<file path="config.mk">
export PLATFORM = asap7
export DESIGN_NAME = bit_serializer
export DESIGN_NICKNAME = d
export VERILOG_FILES = /design/src/rtl/bit_serializer.sv
export SDC_FILE = /design/constraint.sdc
export NUM_CORES = 1
export LEC_CHECK = 0
export ABC_AREA = 1
export ABC_CLOCK_PERIOD_IN_PS = 160
export BUFFER_PORTS_ARGS = -buffer_cell BUFx2_ASAP7_75t_R
export CAP_MARGIN = 20
export CORE_MARGIN = 1
export CORE_UTILIZATION = 40
export CORNER = BC
export CTS_CLUSTER_DIAMETER = 10
export DETAILED_ROUTE_END_ITERATION = 7
export MAX_ROUTING_LAYER = M5
export PLACE_DENSITY_LB_ADDON = 0.3
export SLEW_MARGIN = 25
export SYNTH_ARGS = -nofsm -noshare
export SYNTH_HDL_FRONTEND = slang
export SYNTH_SLANG_ARGS = --single-unit
</file>
<file path="constraint.sdc">
# times in ps, capacitances in fF
create_clock -name Clk -period 160 [get_ports Clk]
set_clock_uncertainty 20 [all_clocks]
set_input_delay 48 -clock Clk [delete_from_list [all_inputs] [get_ports Clk]]
set_output_delay 48 -clock Clk [all_outputs]
set_load 2 [all_outputs]
</file>
<file path="src/rtl/bit_serializer.sv">
// Parallel-to-serial front end: accepts WIDTH-bit words over valid/ready and emits one bit per Clk.
// A one-word holding register lets consecutive words stream back-to-back with no idle gap.
module bit_serializer #(
    parameter int   WIDTH     = 8,
    parameter bit   MSB_FIRST = 1'b1,
    parameter logic IDLE_BIT  = 1'b0
) (
    input  logic             Clk,
    input  logic             Rst,
    input  logic [WIDTH-1:0] DataIn,
    input  logic             DataValid,
    output logic             DataReady,
    output logic             SerOut,
    output logic             SerValid,
    output logic             WordDone,
    output logic             Busy
);
    localparam int CW = $clog2(WIDTH);

    typedef enum logic {IDLE, SHIFT} state_t;

    state_t           state_q, state_d;
    logic [CW-1:0]    cnt_q, cnt_d;
    logic [WIDTH-1:0] sh_q, sh_d;
    logic [WIDTH-1:0] hold_q, hold_d;
    logic             hold_full_q, hold_full_d;
    logic             accept, last_bit;
    logic [WIDTH-1:0] sh_adv;

    assign DataReady = !hold_full_q;
    assign accept    = DataValid && DataReady;
    assign last_bit  = (cnt_q == CW'(WIDTH-1));
    // The bit on SerOut always sits at the outgoing end of the shifter.
    assign sh_adv    = MSB_FIRST ? {sh_q[WIDTH-2:0], 1'b0} : {1'b0, sh_q[WIDTH-1:1]};

    always_ff @(posedge Clk) begin
        if (Rst) begin
            state_q     <= IDLE;
            cnt_q       <= '0;
            sh_q        <= '0;
            hold_q      <= '0;
            hold_full_q <= 1'b0;
        end else begin
            state_q     <= state_d;
            cnt_q       <= cnt_d;
            sh_q        <= sh_d;
            hold_q      <= hold_d;
            hold_full_q <= hold_full_d;
        end
    end

    always_comb begin
        state_d     = state_q;
        cnt_d       = cnt_q;
        sh_d        = sh_q;
        hold_d      = hold_q;
        hold_full_d = hold_full_q;
        case (state_q)
            IDLE: begin
                if (accept) begin
                    state_d = SHIFT;
                    sh_d    = DataIn;
                    cnt_d   = '0;
                end
            end
            SHIFT: begin
                if (!last_bit) begin
                    sh_d  = sh_adv;
                    cnt_d = cnt_q + CW'(1);
                    if (accept) begin
                        hold_d      = DataIn;
                        hold_full_d = 1'b1;
                    end
                end else if (hold_full_q) begin
                    // Held word always goes first; DataReady is low so nothing new can arrive.
                    sh_d        = hold_q;
                    hold_full_d = 1'b0;
                    cnt_d       = '0;
                end else if (accept) begin
                    sh_d  = DataIn;
                    cnt_d = '0;
                end else begin
                    state_d = IDLE;
                end
            end
            default: state_d = IDLE;
        endcase
    end

    assign SerValid = (state_q == SHIFT);
    assign SerOut   = SerValid ? (MSB_FIRST ? sh_q[WIDTH-1] : sh_q[0]) : IDLE_BIT;
    assign WordDone = SerValid && last_bit;
    assign Busy     = SerValid || hold_full_q;
endmodule

</file>
<file path="asap7_excerpts/config.mk">
# From asap7/config.mk (excerpt)
# A value set with ?= is a default, which the design's own settings replace.
export DONT_USE_CELLS          = *x1p*_ASAP7* *xp*_ASAP7*
export DONT_USE_CELLS          += SDF* ICG*
export MIN_ROUTING_LAYER       ?= M2
export MIN_CLK_ROUTING_LAYER   ?= M4
export MAX_ROUTING_LAYER       ?= M7
</file>
<file path="asap7_excerpts/tech.lef">
# From asap7/lef/asap7_tech_1x_201209.lef (excerpt)
LAYER M2
  TYPE ROUTING ;
  DIRECTION HORIZONTAL ;
  WIDTH 0.018 ;
  PITCH 0.045 0.036 ;
END M2
LAYER M3
  TYPE ROUTING ;
  DIRECTION VERTICAL ;
  PITCH 0.036 ;
  WIDTH 0.018 ;
END M3
LAYER M4
  TYPE ROUTING ;
  DIRECTION HORIZONTAL ;
  PITCH 0.048 ;
  WIDTH 0.024 ;
END M4
LAYER M5
  TYPE ROUTING ;
  DIRECTION VERTICAL ;
  PITCH 0.048 ;
  WIDTH 0.024 ;
END M5
LAYER M6
  TYPE ROUTING ;
  DIRECTION HORIZONTAL ;
  PITCH 0.064 ;
  WIDTH 0.032 ;
END M6
LAYER M7
  TYPE ROUTING ;
  DIRECTION VERTICAL ;
  PITCH 0.064 ;
  WIDTH 0.032 ;
  TYPE ROUTING ;
  DIRECTION VERTICAL ;
END M7
# From asap7/lef/asap7sc7p5t_28_R_1x_220121a.lef (excerpt)
SITE asap7sc7p5t
  CLASS CORE ;
  SIZE 0.054 BY 0.270 ;
END asap7sc7p5t
</file>
<file path="asap7_excerpts/setRC.tcl">
# From asap7/setRC.tcl (excerpt)
# kohm/um and fF/um, for estimates until the routed wires are extracted.
set_layer_rc -layer M2 -resistance 4.62311E-02 -capacitance 1.84542E-01
set_layer_rc -layer M3 -resistance 3.63251E-02 -capacitance 1.53955E-01
set_layer_rc -layer M4 -resistance 2.03083E-02 -capacitance 1.89434E-01
set_layer_rc -layer M5 -resistance 1.93005E-02 -capacitance 1.71593E-01
set_layer_rc -layer M6 -resistance 1.18619E-02 -capacitance 1.76146E-01
set_layer_rc -layer M7 -resistance 1.25311E-02 -capacitance 1.47030E-01
set_wire_rc -signal -resistance 3.23151E-02 -capacitance 1.73323E-01
set_wire_rc -clock -resistance 5.13971E-02 -capacitance 1.44549E-01
</file>
<file path="asap7_excerpts/cells.lib">
/* An excerpt, not the whole library; the values are those that the flow read. It holds, for a
   selection of cell families, the type with the most instances after synthesis. It also covers part
   of the worst setup path after synthesis. Delay tables are given for some arcs of that path.
   Further tables are examples, with their first few index points only. All files have the units and
   conditions of the first. Other cells, attributes and tables are omitted. */
/* asap7/lib/NLDM/asap7sc7p5t_AO_RVT_FF_nldm_211120.lib.gz */
library (asap7sc7p5t_AO_RVT_FF_nldm_211120) {
  delay_model : table_lookup;
  capacitive_load_unit (1,ff);
  leakage_power_unit : "1pW";
  time_unit : "1ps";
  voltage_unit : "1V";
  nom_temperature : 0;
  nom_voltage : 0.77;
  operating_conditions (PVT_0P77V_0C) {
    process : 1;
    temperature : 0;
    voltage : 0.77;
  }
  lu_table_template (delay_template_7x7_x1) {
    variable_1 : input_net_transition;
    variable_2 : total_output_net_capacitance;
  }
  cell (AO21x1_ASAP7_75t_R) {
    area : 0.08748;
    pin (Y) {
      direction : output;
      function : "(A1 * A2) + (B)";
      max_capacitance : 46.08;
      timing () {
        related_pin : "A1";
        timing_sense : positive_unate;
        timing_type : combinational;
        cell_fall (delay_template_7x7_x1) {
          index_1 ("5, 10, 20, 40, 80, 160, 320");
          index_2 ("0.72, 1.44, 2.88, 5.76, 11.52, 23.04, 46.08");
          values ( \
            "14.2571, 16.4411, 20.2241, 27.1479, 40.5492, 67.1766, 120.356", \
            "15.7496, 17.9323, 21.7202, 28.649, 42.0583, 68.6894, 121.87", \
            "18.6259, 20.8265, 24.6215, 31.5558, 44.9752, 71.6158, 124.8", \
            "22.8343, 25.0844, 28.9883, 36.0342, 49.4996, 76.1285, 129.303", \
            "28.8652, 31.261, 35.103, 42.2648, 55.7363, 82.5066, 135.692", \
            "37.7409, 40.306, 44.4185, 51.5643, 65.0574, 91.8543, 145.171", \
            "51.3679, 54.197, 58.655, 65.942, 79.5256, 106.239, 159.547" \
          );
        }
      }
    }
    pin (A1) {
      direction : input;
      capacitance : 0.620008;
      rise_capacitance : 0.620008;
      fall_capacitance : 0.611597;
    }
    pin (A2) {
      direction : input;
      capacitance : 0.634173;
      rise_capacitance : 0.634173;
      fall_capacitance : 0.634001;
    }
    pin (B) {
      direction : input;
      capacitance : 0.634463;
      rise_capacitance : 0.626818;
      fall_capacitance : 0.634463;
    }
  }
  cell (AOI21x1_ASAP7_75t_R) {
    area : 0.11664;
    leakage_power () {
      value : 80.7926;
    }
    pin (Y) {
      direction : output;
      function : "(!A1 * !B) + (!A2 * !B)";
      max_capacitance : 23.04;
    }
    pin (A1) {
      direction : input;
      capacitance : 1.23979;
      rise_capacitance : 1.22328;
      fall_capacitance : 1.23979;
    }
    pin (A2) {
      direction : input;
      capacitance : 1.08977;
      rise_capacitance : 1.08884;
      fall_capacitance : 1.08977;
    }
    pin (B) {
      direction : input;
      capacitance : 1.24162;
      rise_capacitance : 1.24162;
      fall_capacitance : 1.23913;
    }
  }
}
/* asap7/lib/NLDM/asap7sc7p5t_INVBUF_RVT_FF_nldm_220122.lib.gz */
library (asap7sc7p5t_INVBUF_RVT_FF_nldm_211120) {
  cell (INVx1_ASAP7_75t_R) {
    area : 0.04374;
    leakage_power () {
      value : 32.6162;
    }
    pin (Y) {
      direction : output;
      function : "!A";
      max_capacitance : 46.08;
    }
    pin (A) {
      direction : input;
      capacitance : 0.683716;
      rise_capacitance : 0.683678;
      fall_capacitance : 0.683716;
    }
  }
}
/* asap7/lib/NLDM/asap7sc7p5t_OA_RVT_FF_nldm_211120.lib.gz */
library (asap7sc7p5t_OA_RVT_FF_nldm_211120) {
  cell (OAI21x1_ASAP7_75t_R) {
    area : 0.11664;
    leakage_power () {
      value : 91.5746;
    }
    pin (Y) {
      direction : output;
      function : "(!A1 * !A2) + (!B)";
      max_capacitance : 46.08;
    }
    pin (A1) {
      direction : input;
      capacitance : 1.23921;
      rise_capacitance : 1.23921;
      fall_capacitance : 1.22492;
    }
    pin (A2) {
      direction : input;
      capacitance : 1.07892;
      rise_capacitance : 1.07761;
      fall_capacitance : 1.07892;
    }
    pin (B) {
      direction : input;
      capacitance : 1.37889;
      rise_capacitance : 1.37827;
      fall_capacitance : 1.37889;
    }
  }
}
/* asap7/lib/NLDM/asap7sc7p5t_SIMPLE_RVT_FF_nldm_211120.lib.gz */
library (asap7sc7p5t_SIMPLE_RVT_FF_nldm_250407) {
  lu_table_template (delay_template_7x7) {
    variable_1 : input_net_transition;
    variable_2 : total_output_net_capacitance;
  }
  cell (NAND2x1_ASAP7_75t_R) {
    area : 0.08748;
    cell_leakage_power : 73.0228;
    leakage_power () {
      value : 73.0228;
    }
    pin (Y) {
      direction : output;
      function : "(!A) + (!B)";
      max_capacitance : 46.08;
    }
    pin (A) {
      direction : input;
      capacitance : 1.07898;
      rise_capacitance : 1.07898;
      fall_capacitance : 1.04531;
    }
    pin (B) {
      direction : input;
      capacitance : 1.08055;
      rise_capacitance : 1.07894;
      fall_capacitance : 1.08055;
    }
  }
  cell (NAND2x2_ASAP7_75t_R) {
    area : 0.1458;
    pin (Y) {
      direction : output;
      function : "(!A) + (!B)";
      max_capacitance : 92.16;
      timing () {
        related_pin : "A";
        timing_sense : negative_unate;
        timing_type : combinational;
        cell_rise (delay_template_7x7) {
          index_1 ("5, 10, 20, 40, 80, 160, 320");
          index_2 ("1.44, 2.88, 5.76, 11.52, 23.04, 46.08, 92.16");
          values ( \
            "7.70223, 9.71987, 13.6363, 21.3366, 36.6264, 67.135, 128.084", \
            "9.34862, 11.3785, 15.3199, 23.0438, 38.3531, 68.8662, 129.848", \
            "12.2252, 14.6549, 18.7669, 26.515, 41.8539, 72.3806, 133.367", \
            "16.3774, 19.5022, 24.8643, 33.517, 48.88, 79.4439, 140.475", \
            "22.4811, 26.5498, 33.5988, 44.9362, 62.9085, 93.5507, 154.657", \
            "31.7285, 37.1278, 46.3945, 61.2255, 84.9883, 121.485, 183.076", \
            "46.8582, 53.7978, 65.5195, 85.1937, 116.415, 164.683, 238.864" \
          );
        }
      }
    }
    pin (A) {
      direction : input;
      capacitance : 2.09909;
      rise_capacitance : 2.09909;
      fall_capacitance : 2.03619;
    }
    pin (B) {
      direction : input;
      capacitance : 2.22176;
      rise_capacitance : 2.21795;
      fall_capacitance : 2.22176;
    }
  }
}
/* asap7/lib/NLDM/asap7sc7p5t_SEQ_RVT_FF_nldm_220123.lib */
library (asap7sc7p5t_SEQ_RVT_FF_nldm_220123) {
  lu_table_template (delay_template_7x7) {
    variable_1 : input_net_transition;
    variable_2 : total_output_net_capacitance;
  }
  power_lut_template (passive_power_template_7x1) {
    variable_1 : input_transition_time;
  }
  cell (DFFHQNx1_ASAP7_75t_R) {
    area : 0.2916;
    leakage_power () {
      value : 150.698;
    }
    pin (QN) {
      direction : output;
      function : "IQN";
      max_capacitance : 46.08;
      timing () {
        related_pin : "CLK";
        timing_sense : non_unate;
        timing_type : rising_edge;
        cell_fall (delay_template_7x7) {
          index_1 ("5, 10, 20, 40, 80, 160, 320");
          index_2 ("0.72, 1.44, 2.88, 5.76, 11.52, 23.04, 46.08");
          values ( \
            "32.221, 35.789, 41.5655, 50.4255, 65.2031, 92.4605, 145.878", \
            "33.746, 37.3171, 43.095, 51.954, 66.7169, 93.9906, 147.409", \
            "36.461, 40.0331, 45.8049, 54.6668, 69.46, 96.7046, 150.123", \
            "40.3932, 43.9543, 49.7248, 58.5865, 73.3693, 100.627, 154.045", \
            "45.564, 49.1282, 54.8955, 63.7651, 78.5317, 105.809, 159.231", \
            "52.3004, 55.8437, 61.6145, 70.4879, 85.2735, 112.537, 165.966", \
            "60.604, 64.1543, 69.9242, 78.7897, 93.5819, 120.861, 174.31" \
          );
        }
      }
    }
    pin (CLK) {
      direction : input;
      capacitance : 0.52201;
      rise_capacitance : 0.517449;
      fall_capacitance : 0.52201;
      internal_power () {
        when : "(!D * !QN)";
        fall_power (passive_power_template_7x1) {
          index_1 ("5, 10, 20");
          values ( \
            "0.729938, 0.724046, 0.718802" \
          );
        }
      }
    }
    pin (D) {
      direction : input;
      capacitance : 0.62135;
      rise_capacitance : 0.62135;
      fall_capacitance : 0.619256;
    }
    ff (IQN,IQNN) {
      clocked_on : "CLK";
      next_state : "!D";
    }
  }
}
</file>
; ---- Yosys cells after proc, flatten, opt, wreduce, memory -nomap -nowiden
; Cells that the tools add are included.
; Widths: inputs -> output; s select.
[op_classes]
reduce_logical = 7
n_eq_ne = 1
add_sub_neg = 1
muxes = 15
bitwise_logic = 2
[ops]
columns = operator, count
row1 = $mux 8, 3
row2 = $pmux 8 s2, 1
row3 = $mux 3, 3
row4 = $mux 1, 6
row5 = $pmux 3 s2, 1
row6 = $add 3x1->3 const B, 1
row7 = $eq 3x3->1 const B, 1
row8 = $reduce_and 3->1, 1
row9 = $logic_and 1x1->1, 2
row10 = $not 1->1, 2
row11 = $pmux 1 s2, 1
row12 = $reduce_and 2->1, 1
row13 = $reduce_bool 2->1, 1
row14 = $logic_not 1->1, 1
row15 = $logic_or 1x1->1, 1
[word_totals]
ff_bits = 21
inputBits = 11
output_inout_bits = 5
word_cells = 31

; ---- Logic depth before layout (Yosys ltp)
[logic_depth]
word_depth = 6
mapped_depth = 7
mapped_depth_nobuf = 6

; ---- Least setup slack after synthesis
; OpenSTA, ideal clock, no wires.
[synth_timing]
path_kind = register to register
start = reg hold_full_q
end = reg hold_q[5]
stages_incl_launch_ff = 7
path_slack_ps = -15.6
setup_ps = 14.4
synth_period_minus_slack_ps = 175.6
n_path_buf = 2
arrival_time_ps = 141.1
t_required_ps = 125.6
cell_sequence = DFFHQNx1 > BUFx12f > NAND2x2 > NOR2x2 > BUFx12f > AO21x1 > AOI21x1
[synth_between]
elab_chain_cells = 3
[synth_rtl]
columns = item, line
row1 = "start, declared", 26  ; logic hold_full_q, hold_full_d;
row2 = "start signal, assigned", 48  ; hold_full_q <= hold_full_d;
row3 = $logic_not 1->1, 30  ; assign DataReady = !hold_full_q;
row4 = $logic_and 1x1->1, 31  ; assign accept = DataValid && DataReady;
row5 = $reduce_and 3->1 (no source line), --
row6 = "end signal, assigned", 47  ; hold_q <= hold_d;
row7 = "end, declared", 25  ; logic [WIDTH-1:0] hold_q, hold_d;
; Every way passes these cells.
; A chain may end at the register's enable or synchronous reset.

; ---- Final worst setup path
[layout_timing]
start = reg state_q, in the netlist SerValid
end = out WordDone
[layout_between]
elab_chain_cells = 1
[layout_rtl]
columns = item, line
row1 = "start, declared", 22  ; state_t state_q, state_d;
row2 = "start signal, assigned", 44  ; state_q <= state_d;
row3 = $logic_and 1x1->1, 92  ; assign WordDone = SerValid && last_bit;
row4 = "end, declared", 15  ; output logic WordDone,
; Every way passes these cells.

; ---- Use of the excerpt's cells after synthesis
[synth_cell_usage]
columns = cell_type, count, total_area_um2
row1 = AOI21x1, 35, 4.082
row2 = DFFHQNx1, 21, 6.124
row3 = INVx1, 21, 0.919
row4 = NAND2x1, 17, 1.487
row5 = OAI21x1, 16, 1.866
row6 = AO21x1, 9, 0.787
row7 = NAND2x2, 1, 0.146
row8 = other types (16), 58, 6.969
row9 = total, 178, 22.380

; ---- Cell delays on the worst setup path before layout
; OpenSTA, ideal clock, no wires.
[synth_launch]
path_kind = register to register
launch_clk_at_ps = 0.0
[synth_path_arcs]
columns = cell_type, arc, edge_in_out, input_transition_ps, output_load_fF, cell_delay_ps
row1 = DFFHQNx1, CLK -> QN, rise -> fall, 0.0, 4.60, 45.3
row2 = BUFx12f, A -> Y, fall -> fall, 32.8, 13.39, 22.0
row3 = NAND2x2, A -> Y, fall -> rise, 11.1, 4.14, 13.5
row4 = NOR2x2, B -> Y, rise -> fall, 18.1, 6.27, 15.8
row5 = BUFx12f, A -> Y, fall -> fall, 22.2, 12.59, 19.4
row6 = AO21x1, A1 -> Y, fall -> fall, 10.3, 1.09, 16.9
row7 = AOI21x1, A2 -> Y, fall -> rise, 9.1, 0.62, 8.3
[synth_path_end]
arrival_time_ps = 141.1
t_required_ps = 125.6
path_slack_ps = -15.6

==> summary.md <==
The flow ran to the end, but the final reports show violations. The checks that failed: setup timing. The final layout contains 244 nets. In the routed layout, each cell is associated on average with a via count of 5.839. The number of nets in the synthesized netlist was 189; the peak supply drop was 4.135 mV.

Entering global routing, the biggest net connects 19 pins. The routed length per instance came out at 1.573 um. The warning count from the yosys run was 1; the synthesis-stage register bit count was 21. The number of different library cells in the post-synthesis netlist came out at 23. Row generation in the floorplan step produced 27 rows.

The root buffer cell chosen for the clock tree is BUFx2_ASAP7_75t_R. The tools report the portion of total power attributed to combinational logic as 36.9%. The period utilization was 126.9%.

The horizontal die dimension works out to 9.480 um. After floorplanning, the core was sized to cover 54.33 um^2. Total power divided by cell area: 17,140 nW/um^2.

The count of port buffers added during placement works out to 15. For the routability congestion estimate from global placement, the log shows 0.4962. The switching power summed over all nets is 176.7 uW, and the setup TNS after final layout is -504.1 ps. The count of pins on the block boundary came out at 16. The logs give 286 for the non-filler instance count after layout and 44.1% for the part of the total power dissipated in sequential elements. The maximum fanout encountered on the critical timing path is 3. The most instantiated flip-flop cell in the synthesis netlist was DFFHQNx1_ASAP7_75t_R. After synthesis, the share of flip-flops with an asynchronous set or reset is 0%. Summed over all cells, the static leakage comes to 21.50 nW. The first routing iteration left 24 violations. Synthesis handed over a netlist of 178 instances. The worst setup path is captured at a primary output. The die covers 89.87 um^2.

The initial utilization of the core area, before any placement, comes to 41.20%. Yosys instantiated no cell more often than AOI21x1_ASAP7_75t_R. The slowest stage of the critical path belongs to the cell DFFHQNx1_ASAP7_75t_R. TritonCTS built the clock tree.

By startpoint and endpoint, the worst setup path is classified as reg -> out. TritonCTS created 3 clock buffers. Measured against its own limit, the worst slew margin works out to 87.99%. The growth of design area from synthesis to finish was 34.40%.

The worst setup path is launched from a register. The routed layout has 1,670 vias. Based on the critical path, the design can be clocked at up to 4926 MHz. The count of nets left with antenna violations once routing finished came out at 0.

Setup repair after global routing could not meet its margin everywhere. Counting instances, the worst hold path has a depth of 3. For the count of final max-slew check failures, the log shows 0. Number of maximum-capacitance violations: 0. The fraction of power spent switching nets was 34.27%; the mean area per synthesized cell was 0.1257 um^2. The clock network latency to the later pin of the worst-skew pair was 36 ps. Measured in cells, the most critical reg-to-reg path has a length of 7.

The commonest cells after synthesis are 35 x AOI21x1_ASAP7_75t_R, 21 x DFFHQNx1_ASAP7_75t_R, 21 x INVx1_ASAP7_75t_R. Detailed placement ended at an HPWL of 319.1 um. The logs give 515.6 uW for the power consumption and -42.99 ps for the setup slack after layout. The worst hold path belongs to the class in -> reg. Traced cell by cell, the critical path runs through INVx2, NAND3x1, INVx1, BUFx3. Global routing finished with a remaining overflow of 0. Once placement completed, the tool counted placed cells totaling 258.

The count of endpoints failing hold in the final timing report was 0; the share of cells above drive strength 1 was 40.52%. The area share of the largest cell type after synthesis is 27.36%. The cell taking the most area after synthesis is DFFHQNx1_ASAP7_75t_R. After detailed routing, the total wire length is 450 um. At the pin with the least slew margin, the transition time is 38.44 ps.

The number of clock sinks came out at 21. Counting along the longest clock path gives a buffer depth of 2. Ranked by total cell area, the synthesized netlist is headed by DFFHQNx1_ASAP7_75t_R 27%, AOI21x1_ASAP7_75t_R 18%, NAND3x1_ASAP7_75t_R 11%, OAI21x1_ASAP7_75t_R 8.3%, NAND2x1_ASAP7_75t_R 6.6%. The global-route wire length before repair was 694 um; the quantity of hold-fixing buffers added after cts was 0. The detailed-route DRC error count was 0.

Clock-pin slew was measured on the worst setup and hold paths at 28 ps. The height of the die was 9.480 um. Counting I/O delays and the setup requirement, the final critical path takes 203.0 ps.

Data arrives at the worst endpoint at 135 ps. Of the total power, the clock network draws 19.0%. Setup violations remaining at the end of the flow were counted as 25.

The first detailed-routing pass took 2 iterations. In this design, the stage delay of the slowest critical-path cell is 50 ps. The cell area that synthesis handed to floorplanning was 22.38 um^2. Number of H-tree levels: 1. The via count of the first global-routing pass was 1,582. The tools report the internal power contribution as 338.9 uW.

After synthesis, flip-flops and latches occupy 27.36% of the total area. In the global route stage, overall resource usage came out at 7.846%. The data required time of the critical path is 92 ps. 0 antenna diodes ended up in the layout.
-- metrics by stage --
step	util [%]	cell area [um^2]	hold WS, ps	setup WS, ps
CTS	50.91	27.66	11.24	-44.05
global route	55.37	30.08	11.35	-50.60
finish	55.37	30.08	11.79	-42.99
global placement	47.83	25.98	23.78	-12.74
floorplan	-	22.98	23.02	-13.34
detailed placement	47.83	25.98	24.36	-14.51
-- state kept, by name, summed over array words and instances, names as in the netlist --
signal	cells
sh_q	8
hold_full_q	1
SerValid	1
hold_q	8
cnt_q	3
-- power groups by stage --
stage | clock (mW) | sequential [mW] | combinational (mW)
after floorplan | 0 | 0.234 | 0.129
after global placement | 0 | 0.236 | 0.153
after detailed placement | 0 | 0.236 | 0.154
after CTS | 0.0988 | 0.227 | 0.171
after global routing | 0.105 | 0.229 | 0.198
final | 0.0980 | 0.227 | 0.190
-- worst paths after layout --
path | from | endpoint | slack, ps
max reg2reg | hold_full_q$_SDFFE_PP0P_ | hold_q[4]$_SDFFE_PP0P_ | -22
min reg2reg | hold_q[5]$_SDFFE_PP0P_ | hold_q[5]$_SDFFE_PP0P_ | 26
max | SerValid$_SDFF_PP0_ | WordDone | -43
min | DataIn[3] | hold_q[3]$_SDFFE_PP0P_ | 12
-- repair_timing --
item | CTS | global route
setup endpoints to repair | 24 | 26
gates resized for setup | 22 | 17
setup buffers | 5 | 13
cloned | 0 | 7
pin swaps | 7 | 13
-- cells by family (layout without fill, tap and decap cells) --
group                     Yosys count  count (layout)  share of synthesized area, %
AOI/OAI and AO/OA                  61              61                         30.55
xor gates and xnor gates            2               2                         1.433
buffers and inverters              37              91                         12.57
DFF                                21              21                         27.36
and+or+nand+nor                    57              57                         28.08
-- layout by cell type, fill, tap and decap left out --
cell type and n:
AND2x2_ASAP7_75t_R 8, BUFx3_ASAP7_75t_R 30, BUFx2_ASAP7_75t_R 15, AND4x1_ASAP7_75t_R 1
INVx4_ASAP7_75t_R 2, OAI21x1_ASAP7_75t_R 16, OR2x2_ASAP7_75t_R 1, NOR2x1_ASAP7_75t_R 11
INVx8_ASAP7_75t_R 1, DFFHQNx2_ASAP7_75t_R 1, AOI21x1_ASAP7_75t_R 35, DFFHQNx1_ASAP7_75t_R 20
NAND2x2_ASAP7_75t_R 5, BUFx4f_ASAP7_75t_R 2, NAND2x1_ASAP7_75t_R 13, AO21x1_ASAP7_75t_R 9
OA21x2_ASAP7_75t_R 1, XOR2x2_ASAP7_75t_R 1, INVx1_ASAP7_75t_R 18, NAND3x2_ASAP7_75t_R 1
NAND3x1_ASAP7_75t_R 15, BUFx6f_ASAP7_75t_R 17, INVx2_ASAP7_75t_R 3, NOR2x2_ASAP7_75t_R 2
BUFx12f_ASAP7_75t_R 3, XNOR2x2_ASAP7_75t_R 1
-- metal layers --
| metal | wire [um] | track usage [%] | up-vias | part of all wire, % |
|---|---|---|---|---|
| M1 | - | - | 682 | - |
| M2 | 176 | 13.20 | 900 | 39 |
| M3 | 244 | 13.05 | 75 | 54 |
| M4 | 19 | 0.7350 | 13 | 4.2 |
| M5 | 10 | 2.063 | 0 | 2.2 |
| M6 | 0 | - | 0 | 0 |
| M7 | 0 | - | - | 0 |
-- cell type report --
| type | instances | area (um^2) |
|---|---|---|
| timing repair inverter | 1 | 0.08748 |
| multi-input combinational | 120 | 13.87 |
| inverter | 23 | 1.196 |
| fill | 287 | 24.25 |
| sequential | 21 | 6.138 |
| clock buffer | 4 | 0.2916 |
| tap | 54 | 1.575 |
| timing repair buffer | 63 | 6.926 |
-- worst max-delay path: cells and delay by family (launching register included) --
family | cells | cell delay [ps]
flip-flops | 1 | 50
AND/OR/NAND/NOR | 1 | 17
buffers and inverters | 3 | 33
(Power assumes the default switching activity.)
